--- config.mk ---
export PLATFORM = asap7
export DESIGN_NAME = spi_slave_engine_flat
export DESIGN_NICKNAME = d
export VERILOG_FILES = /design/src/rtl/spi_pkg.sv /design/src/rtl/spi_slave_engine_if.sv /design/src/rtl/spi_sync.sv /design/src/rtl/spi_slave_engine.sv /design/src/flat_wrapper.sv
export SDC_FILE = /design/constraint.sdc
export NUM_CORES = 1
export LEC_CHECK = 0
export CAP_MARGIN = 20
export CORE_MARGIN = 1
export CORE_UTILIZATION = 43
export CORNER = BC
export CTS_BUF_LIST = BUFx8_ASAP7_75t_R
export CTS_CLUSTER_DIAMETER = 8
export DETAILED_ROUTE_END_ITERATION = 10
export DONT_BUFFER_PORTS = 1
export PLACE_DENSITY_LB_ADDON = 0.2
export SLEW_MARGIN = 20
export SYNTH_ARGS = -nofsm -noshare
export SYNTH_HDL_FRONTEND = slang
export SYNTH_SLANG_ARGS = --single-unit
--- constraint.sdc ---
# times in ps, capacitances in fF
create_clock -name clk -period 274 [get_ports clk]
set_clock_uncertainty 5 [all_clocks]
set_input_delay 41.1 -clock clk [delete_from_list [all_inputs] [get_ports clk]]
set_output_delay 41.1 -clock clk [all_outputs]
set_load 1 [all_outputs]
--- src/rtl/spi_pkg.sv ---
// Shared constants for the SPI responder: FSM state encoding
// and the width of the bit counter.
package spi_pkg;

    localparam logic [1:0] ST_IDLE   = 2'd0;
    localparam logic [1:0] ST_ACTIVE = 2'd1;
    localparam logic [1:0] ST_DONE   = 2'd2;

    // Bit counter width for transfers of up to 32 bits.
    localparam int CNT_W = 5;

endpackage

--- src/rtl/spi_slave_engine_if.sv ---
// Bus and fabric handshake bundle of the SPI responder.
// master: drives sck/ss_L/mosi/to_master/arm; slave: the responder.
interface spi_slave_engine_if #(
    parameter int WID = 24
);

    logic           sck;
    logic           ss_L;
    logic           mosi;
    logic           miso;
    logic [WID-1:0] to_master;
    logic [WID-1:0] from_master;
    logic           arm;
    logic           finished;
    logic           err;

    modport master (
        output sck, ss_L, mosi, to_master, arm,
        input  miso, from_master, finished, err
    );

    modport slave (
        input  sck, ss_L, mosi, to_master, arm,
        output miso, from_master, finished, err
    );

endinterface

--- src/rtl/spi_sync.sv ---
// Two-flop synchronizer with async active-low reset.
// Ports: clk, rst_L, rst_val (reset level), d (async in), q (synced out).
module spi_sync (
    input  logic clk,
    input  logic rst_L,
    input  logic rst_val,
    input  logic d,
    output logic q
);

    logic [1:0] s_q;
    logic [1:0] s_d;

    always_comb begin
        s_d = {s_q[0], d};
    end

    always_ff @(posedge clk or negedge rst_L) begin
        if (!rst_L) begin
            s_q <= {2{rst_val}};
        end else begin
            s_q <= s_d;
        end
    end

    assign q = s_q[1];

endmodule

--- src/rtl/spi_slave_engine.sv ---
// SPI responder: oversamples sck/ss_L/mosi, shifts a word out on miso,
// captures mosi. Ports: clk, rst_L, bus (spi_slave_engine_if.slave).
module spi_slave_engine
    import spi_pkg::*;
#(
    parameter int WID      = 24,
    parameter bit POLARITY = 1'b0,
    parameter bit PHASE    = 1'b0
) (
    input  logic              clk,
    input  logic              rst_L,
    spi_slave_engine_if.slave bus
);

    // One extra bit so a full 32-bit count is distinct from zero.
    localparam int             CW   = CNT_W + 1;
    localparam logic [CW-1:0]  FULL = CW'(WID);
    localparam logic [CW-1:0]  ONE  = CW'(1);

    logic           sck_s;
    logic           ss_s;
    logic           mosi_s;
    logic           sck_h_q;
    logic           ss_h_q;

    logic [1:0]     state_q, state_d;
    logic [CW-1:0]  cnt_q, cnt_d;
    logic [WID-1:0] tx_q, tx_d;
    logic [WID-1:0] rx_q, rx_d;
    logic [WID-1:0] from_q, from_d;
    logic           miso_q, miso_d;
    logic           fin_q, fin_d;
    logic           err_q, err_d;
    logic           ovf_q, ovf_d;

    logic           lead;
    logic           trail;
    logic           smp;
    logic           shf;
    logic           ss_fall;
    logic           ss_rise;

    spi_sync u_sck (
        .clk     (clk),
        .rst_L   (rst_L),
        .rst_val (POLARITY),
        .d       (bus.sck),
        .q       (sck_s)
    );

    spi_sync u_ss (
        .clk     (clk),
        .rst_L   (rst_L),
        .rst_val (1'b1),
        .d       (bus.ss_L),
        .q       (ss_s)
    );

    spi_sync u_mosi (
        .clk     (clk),
        .rst_L   (rst_L),
        .rst_val (1'b0),
        .d       (bus.mosi),
        .q       (mosi_s)
    );

    always_comb begin
        lead    = (sck_h_q == POLARITY) && (sck_s != POLARITY);
        trail   = (sck_h_q != POLARITY) && (sck_s == POLARITY);
        smp     = PHASE ? trail : lead;
        shf     = PHASE ? lead : trail;
        ss_fall = ss_h_q && !ss_s;
        ss_rise = !ss_h_q && ss_s;
    end

    always_comb begin
        state_d = state_q;
        cnt_d   = cnt_q;
        tx_d    = tx_q;
        rx_d    = rx_q;
        from_d  = from_q;
        miso_d  = miso_q;
        fin_d   = fin_q;
        err_d   = err_q;
        ovf_d   = ovf_q;

        if (!bus.arm) begin
            state_d = ST_IDLE;
            cnt_d   = '0;
            miso_d  = 1'b0;
            fin_d   = 1'b0;
            err_d   = 1'b0;
            ovf_d   = 1'b0;
        end else begin
            unique case (state_q)
                ST_IDLE: begin
                    miso_d = 1'b0;
                    cnt_d  = '0;
                    fin_d  = 1'b0;
                    err_d  = 1'b0;
                    ovf_d  = 1'b0;
                    if (ss_fall) begin
                        state_d = ST_ACTIVE;
                        rx_d    = '0;
                        if (PHASE) begin
                            tx_d = bus.to_master;
                        end else begin
                            // CPHA=0: MSB must be on the wire
                            // before the first leading edge.
                            miso_d = bus.to_master[WID-1];
                            tx_d   = {bus.to_master[WID-2:0], 1'b0};
                        end
                    end
                end
                ST_ACTIVE: begin
                    if (smp) begin
                        if (cnt_q == FULL) begin
                            err_d  = 1'b1;
                            ovf_d  = 1'b1;
                            miso_d = 1'b0;
                        end else begin
                            rx_d  = {rx_q[WID-2:0], mosi_s};
                            cnt_d = cnt_q + ONE;
                        end
                    end
                    if (shf) begin
                        miso_d = tx_q[WID-1] && !ovf_q;
                        tx_d   = {tx_q[WID-2:0], 1'b0};
                    end
                    // Uses the _d values so a same-cycle sample counts.
                    if (ss_rise) begin
                        from_d  = rx_d;
                        fin_d   = 1'b1;
                        err_d   = err_d || (cnt_d != FULL);
                        miso_d  = 1'b0;
                        ovf_d   = 1'b0;
                        state_d = ST_DONE;
                    end
                end
                ST_DONE: begin
                    state_d = ST_DONE;
                end
                default: begin
                    state_d = ST_IDLE;
                end
            endcase
        end
    end

    always_ff @(posedge clk or negedge rst_L) begin
        if (!rst_L) begin
            sck_h_q <= POLARITY;
            ss_h_q  <= 1'b1;
            state_q <= ST_IDLE;
            cnt_q   <= '0;
            tx_q    <= '0;
            rx_q    <= '0;
            from_q  <= '0;
            miso_q  <= 1'b0;
            fin_q   <= 1'b0;
            err_q   <= 1'b0;
            ovf_q   <= 1'b0;
        end else begin
            sck_h_q <= sck_s;
            ss_h_q  <= ss_s;
            state_q <= state_d;
            cnt_q   <= cnt_d;
            tx_q    <= tx_d;
            rx_q    <= rx_d;
            from_q  <= from_d;
            miso_q  <= miso_d;
            fin_q   <= fin_d;
            err_q   <= err_d;
            ovf_q   <= ovf_d;
        end
    end

    assign bus.miso        = miso_q;
    assign bus.from_master = from_q;
    assign bus.finished    = fin_q;
    assign bus.err         = err_q;

endmodule

--- src/flat_wrapper.sv ---
// flat-port wrapper written by rule: the top's interface ports become plain ports
module spi_slave_engine_flat import spi_pkg::*;
#(
    parameter int WID      = 24,
    parameter bit POLARITY = 1'b0,
    parameter bit PHASE    = 1'b0
)
  (clk, rst_L, bus_sck, bus_ss_L, bus_mosi, bus_to_master, bus_arm, bus_miso, bus_from_master, bus_finished, bus_err);
  spi_slave_engine_if #(.WID(WID)) bus_i ();
  input  logic clk;
  input  logic rst_L;
  input wire logic [$bits(bus_i.sck)-1:0] bus_sck;
  input wire logic [$bits(bus_i.ss_L)-1:0] bus_ss_L;
  input wire logic [$bits(bus_i.mosi)-1:0] bus_mosi;
  input wire logic [$bits(bus_i.to_master)-1:0] bus_to_master;
  input wire logic [$bits(bus_i.arm)-1:0] bus_arm;
  output wire logic [$bits(bus_i.miso)-1:0] bus_miso;
  output wire logic [$bits(bus_i.from_master)-1:0] bus_from_master;
  output wire logic [$bits(bus_i.finished)-1:0] bus_finished;
  output wire logic [$bits(bus_i.err)-1:0] bus_err;
  assign bus_i.sck = bus_sck;
  assign bus_i.ss_L = bus_ss_L;
  assign bus_i.mosi = bus_mosi;
  assign bus_i.to_master = bus_to_master;
  assign bus_i.arm = bus_arm;
  assign bus_miso = bus_i.miso;
  assign bus_from_master = bus_i.from_master;
  assign bus_finished = bus_i.finished;
  assign bus_err = bus_i.err;
  spi_slave_engine #(.WID(WID), .POLARITY(POLARITY), .PHASE(PHASE)) u_core (.clk(clk), .rst_L(rst_L), .bus(bus_i));
endmodule
==> impl_metrics.toml, run 1 <==
[outcome]
outcome = "finished with violations"
violations = "hold timing"

[place]
dp_hpwl_um = 733
globalplace.congestion = 0.5296
io_buffer_count = 0

[cells_and_area]
drive_above_1_share = 0.1431
fin_util = 0.4936
layout_common_cells = "91 x DFFASRHQNx1, 91 x TIEHIx1, 56 x AO21x1"
nNetsFinal = 556
areaGrowthSynthToFinish_pct = 11.73
antenna_cells = 0

[yosys]
ys_seq_area_frac = 0.5197
yosys-top-cells-area = "DFFASRHQNx1 52%, AO21x1 7.4%, NOR2x1 5.9%"
yosysUniqueCellTypes = 29
ys_seq_elements = 91
netlist_instances = 435
syn_avg_cell_area_sq_um = 0.1526
syn-cell-area_sq_um = 66.38
synth_top_area_frac = 0.5197
yosysWarnings = 1
yosys.area.top_type = "DFFASRHQNx1"

[clocking]
insertion_delay_ps = 42
cts_buffer_depth = 2
clk_pin_slew_ps = 14
clock_sinks = 91
cts-buffers-inserted = 9
hold_buffers = 9
postCtsSetupBuffers = 0
htreeDepth = 3
clockRootBuffer = "BUFx8"
cts_tree = "done"

[route]
drt_iter0_markers = 156
via_per_inst = 6.588
ant_nets = 0
avgRoutedWirePerCell_um = 1.779
drcViolationCount = 0
first_pass_iters = 2
vias = 4091
drt_wl_total_mm = 1.105

[setup_path]
critPathKind = "register to register"
reg2reg_to = "u_core.rx_q[12]"
timing.rr.start = "u_core.state_q[1]"
worstSetupStartpointType = "register"
reg2reg_depth = 5
worst-r2r-setup-slack_ps = 39
worstPathArrival_ps = 257
worstPathRequired_ps = 296
critPathCaptureType = "register"
crit_fanout = 16

[power_and_ir_drop]
power_density_mw_per_mm2 = 14910
total_power_mw = 1.106
peakVddDrop_v = 0.003784
leakage_nw = 31.45

[run]
timing.max_cap.violations = 0

[grt]
globalRouteOverflowTotal = 0
grt.total_usage = 0.06753
grt_pass1_wl_mm = 1.826
grt_pass1_vias = 3874
grt_max_degree = 92

[floorplan]
io_pins = 57
die_area_sq_um = 208.1
start_util = 0.4418
die_w_um = 14.42
rows = 45
die_h_um = 14.42
fp.coreArea_sq_um = 150.2

[timing]
max_freq_mhz = 4247
setup_viol = 0
rsz0062_at_grt = "no"
drv_slew = 0
finalCriticalPeriod_ps = 235.4
slew_headroom = 0.3174
tns_ps = 0
hold_slack_ps = -0.3274
post-route-period-util = 0.8593
finalHoldViolCount = 2
worstMarginPinSlew_ps = 218.4

[hold_path]
hold_path.class = "primary input to async pin"
==> flip-flops by register name, indices dropped and copies added (netlist names) <==
| name | cells |
|---|---|
| u_core.bus.err | 1 |
| u_core.sck_h_q | 1 |
| u_core.u_mosi.s_q | 2 |
| u_core.u_sck.s_q | 2 |
| u_core.ovf_q | 1 |
| u_core.tx_q | 23 |
| u_core.cnt_q | 6 |
| u_core.rx_q | 24 |
| u_core.state_q | 2 |
| u_core.bus.miso | 1 |
| u_core.bus.finished | 1 |
| u_core.ss_h_q | 1 |
| u_core.bus.from_master | 24 |
| u_core.u_ss.s_q | 2 |
==> metrics by stage <==
stage          worst slack, ps  instances  area, sq um
5_1_grt                  35.37        621        74.17
3_5_place_dp             45.79        596        71.18
2_1_floorplan            64.53        525        70.32
3_3_place_gp             49.65        596        71.18
6_report                 38.56        621        74.17
4_1_cts                  42.56        621        74.17
==> report_power, final <==
part / switching (mW) / internal (mW) / leakage [nW] / total, mW
clock network: 0.183 / 0.177 / 1.86 / 0.360
registers: 0.0556 / 0.463 / 10.1 / 0.519
logic: 0.114 / 0.114 / 19.5 / 0.227
total: 0.352 / 0.754 / 31.4 / 1.11
==> worst max path at each step <==
stage / slack (ps) / startpoint / end / depth (start not counted)
final: 39 / u_core.state_q[1] / u_core.rx_q[12] / 5
after global placement: 50 / u_core.state_q[1] / u_core.rx_q[16] / 5
after floorplan: 65 / u_core.state_q[0] / u_core.tx_q[10] / 7
after detailed placement: 46 / u_core.state_q[1] / u_core.rx_q[16] / 5
after CTS: 43 / u_core.state_q[1] / u_core.rx_q[16] / 5
after global routing: 35 / u_core.state_q[1] / u_core.rx_q[12] / 5
==> synthesized netlist by cell type (all sizes together) <==
master     number
OAI21           8
OR2             3
OA31            1
AOI21          26
TIEHI           1
AO21           56
OA21           27
NAND2          31
INV            43
OR4             1
DFFASRHQN      91
AND4            3
NOR2           46
OAI22          24
AO32            2
OR3             7
AND3           27
OA211           3
AND2            5
OR5             2
BUF            28
==> per-layer routing <==
layer	GRT usage	up-vias	wire (um)
M1	-	1554	-
M2	0.1534	2349	453
M3	0.1262	148	527
M4	0.02716	40	86
M5	0.02711	0	38
M6	0	0	0
M7	0	-	0
==> layout make-up <==
cell class,instances,area [sq um]
multi-input cells,272,27.15
well taps,90,2.624
inverters,43,1.910
flip-flops and latches,91,34.50
fillers,756,76.08
clock buffers,10,1.750
clock inverters,6,0.4811
repair buffers,18,1.779
tie cells,91,3.980
==> critical path, stage by stage, from the launching register on <==
cell and delay, ps:
DFFASRHQNx1 60, INVx3 14, OR3x1 47, OR2x2 42, BUFx6f 29, OAI22x1 14
==> logic make-up after synthesis <==
logic type,count (synthesis),synth area share
compound gates,147,0.2398
buf+inv,71,0.07072
flops,91,0.5197
other cells,1,0.0006589
simple gates,125,0.1691
No activity file was read; power rests on OpenSTA's default activity.
==> run 2, diff against run 1 <==
BUFFER_PORTS_ARGS = -buffer_cell BUFx4_ASAP7_75t_R   (was default)
CORE_MARGIN = 2   (was 1)
DONT_BUFFER_PORTS = default   (was 1)
==> run 2 against run 1 <==
Compared with the run above: the run now ends clean; critical endpoint is now u_core.tx_q[8]; largest power group unchanged; count of clock-buffer cells in the layout increased by 2; register-to-register slack improved by 10 ps; worst hold slack improved by 2.5 ps; non-clock buffer count increased by 53.
==> impl_metrics.toml, run 2 (synthesis gave the netlist of run 1 again) <==
[cells_and_area]
antenna_cells = 0
drive_above_1_share = 0.2196
fin_util = 0.5319
areaGrowthSynthToFinish_pct = 20.38
nFillCells = 840
final_area_sq_um = 79.91
layout_common_cells = "91 x DFFASRHQNx1, 91 x TIEHIx1, 56 x AO21x1, 56 x BUFx4, 45 x NOR2x1"
nNetsFinal = 609
instances_no_fill = 673

[floorplan]
io_pins = 57
rows = 45
die_area_sq_um = 269.7
die_h_um = 16.42
start_util = 0.4418
die_w_um = 16.42
fp.coreArea_sq_um = 150.2

[route]
avgRoutedWirePerCell_um = 1.725
vias = 4323
drcViolationCount = 0
first_pass_iters = 2
drt_wl_total_mm = 1.161
drt_iter0_markers = 154
ant_nets = 0
via_per_inst = 6.423

[timing]
finalHoldViolCount = 0
max_freq_mhz = 4440
worstMarginPinSlew_ps = 157.4
hold_slack_ps = 2.129
setup_viol = 0
tns_ps = 0
rsz0062_at_grt = "no"
fin_ws_ps = 48.76
drv_slew = 0
slew_headroom = 0.5082
post-route-period-util = 0.8221
finalCriticalPeriod_ps = 225.2

[outcome]
outcome = "completed"

[place]
dp_slack_ps = 56.75
place_area_sq_um = 77.33
io_buffer_count = 56
dp_hpwl_um = 811.7
dp_cells = 655
globalplace.congestion = 0.5310

[grt]
grt_max_degree = 58
globalRouteOverflowTotal = 0
grt.total_usage = 0.05459
grt_pass1_vias = 4051
grt_pass1_wl_mm = 1.934

[setup_path]
reg2reg_to = "u_core.tx_q[8]"
critPathCaptureType = "register"
worstPathRequired_ps = 297
worst-r2r-setup-slack_ps = 49
timing.rr.start = "u_core.state_q[0]"
critPathKind = "register to register"
worstPathArrival_ps = 248
crit_fanout = 45
worstSetupStartpointType = "register"
reg2reg_depth = 6

[power_and_ir_drop]
power_density_mw_per_mm2 = 14930
total_power_mw = 1.193
peakVddDrop_v = 0.003806
leakage_nw = 36.04

[clocking]
clock_sinks = 91
insertion_delay_ps = 41
cts-buffers-inserted = 9
clockRootBuffer = "BUFx8"
clk_pin_slew_ps = 13
htreeDepth = 3
postCtsSetupBuffers = 0
cts_tree = "done"
cts_buffer_depth = 2

[run]
timing.max_cap.violations = 0

[hold_path]
hold_path.class = "primary input to async pin"
run 2: cell count changes in the layout (fill, tap and decap cells not counted):
cell	previous run	this run
BUFx2	8	3
BUFx8	11	12
BUFx6f	4	7
INVx5	0	1
BUFx4	0	56
INVx4	3	1
INVx3	4	2
run 2: worst max path at each step:
stage,from,endpoint,slack [ps],depth (start not counted)
global route,u_core.state_q[0],u_core.tx_q[7],47,6
global placement,u_core.cnt_q[1],u_core.bus.from_master[12],61,6
floorplan,u_core.state_q[0],u_core.tx_q[10],65,7
detailed placement,u_core.cnt_q[1],u_core.bus.from_master[13],57,6
finish,u_core.state_q[0],u_core.tx_q[8],49,6
CTS,u_core.cnt_q[1],u_core.bus.from_master[13],54,6
run 2: where the power goes:
group,leakage (nW),total [mW],switching (mW),internal [mW]
Sequential,10.1,0.518,0.0550,0.463
Combinational,23.9,0.295,0.124,0.171
Clock,2.02,0.380,0.176,0.204
run 2: worst max-delay path: stages, from the launching register on:
cell,delay [ps]
DFFASRHQNx1,50
INVx1,22
OA211x2,35
OR4x1,29
BUFx6f,25
NAND2x1,16
OA21x2,17
run 2: final cells by class:
| cell class | count | area, sq um | share of cell area |
|---|---|---|---|
| Clock buffer | 12 | 2.100 | 0.02627 |
| Tap cell | 90 | 2.624 | 0.03284 |
| Clock inverter | 3 | 0.2624 | 0.003284 |
| Sequential cell | 91 | 34.50 | 0.4317 |
| Tie cell | 91 | 3.980 | 0.04981 |
| Timing Repair Buffer | 71 | 7.392 | 0.09250 |
| Multi-Input combinational cell | 272 | 27.15 | 0.3397 |
| Inverter | 43 | 1.910 | 0.02390 |
run 2: layer usage:
| metal | vias to the layer above | GRT usage | wire length (um) |
|---|---|---|---|
| M1 | 1659 | - | - |
| M2 | 2418 | 0.1226 | 453 |
| M3 | 210 | 0.1026 | 554 |
| M4 | 36 | 0.02092 | 104 |
| M5 | 0 | 0.02236 | 48 |
| M6 | 0 | 0 | 0 |
| M7 | - | 0 | 0 |
run 2: what timing repair did:
item	in CTS	in global routing
hold buffers	3	0
gates resized for setup	0	0
hold endpoints to repair	3	0
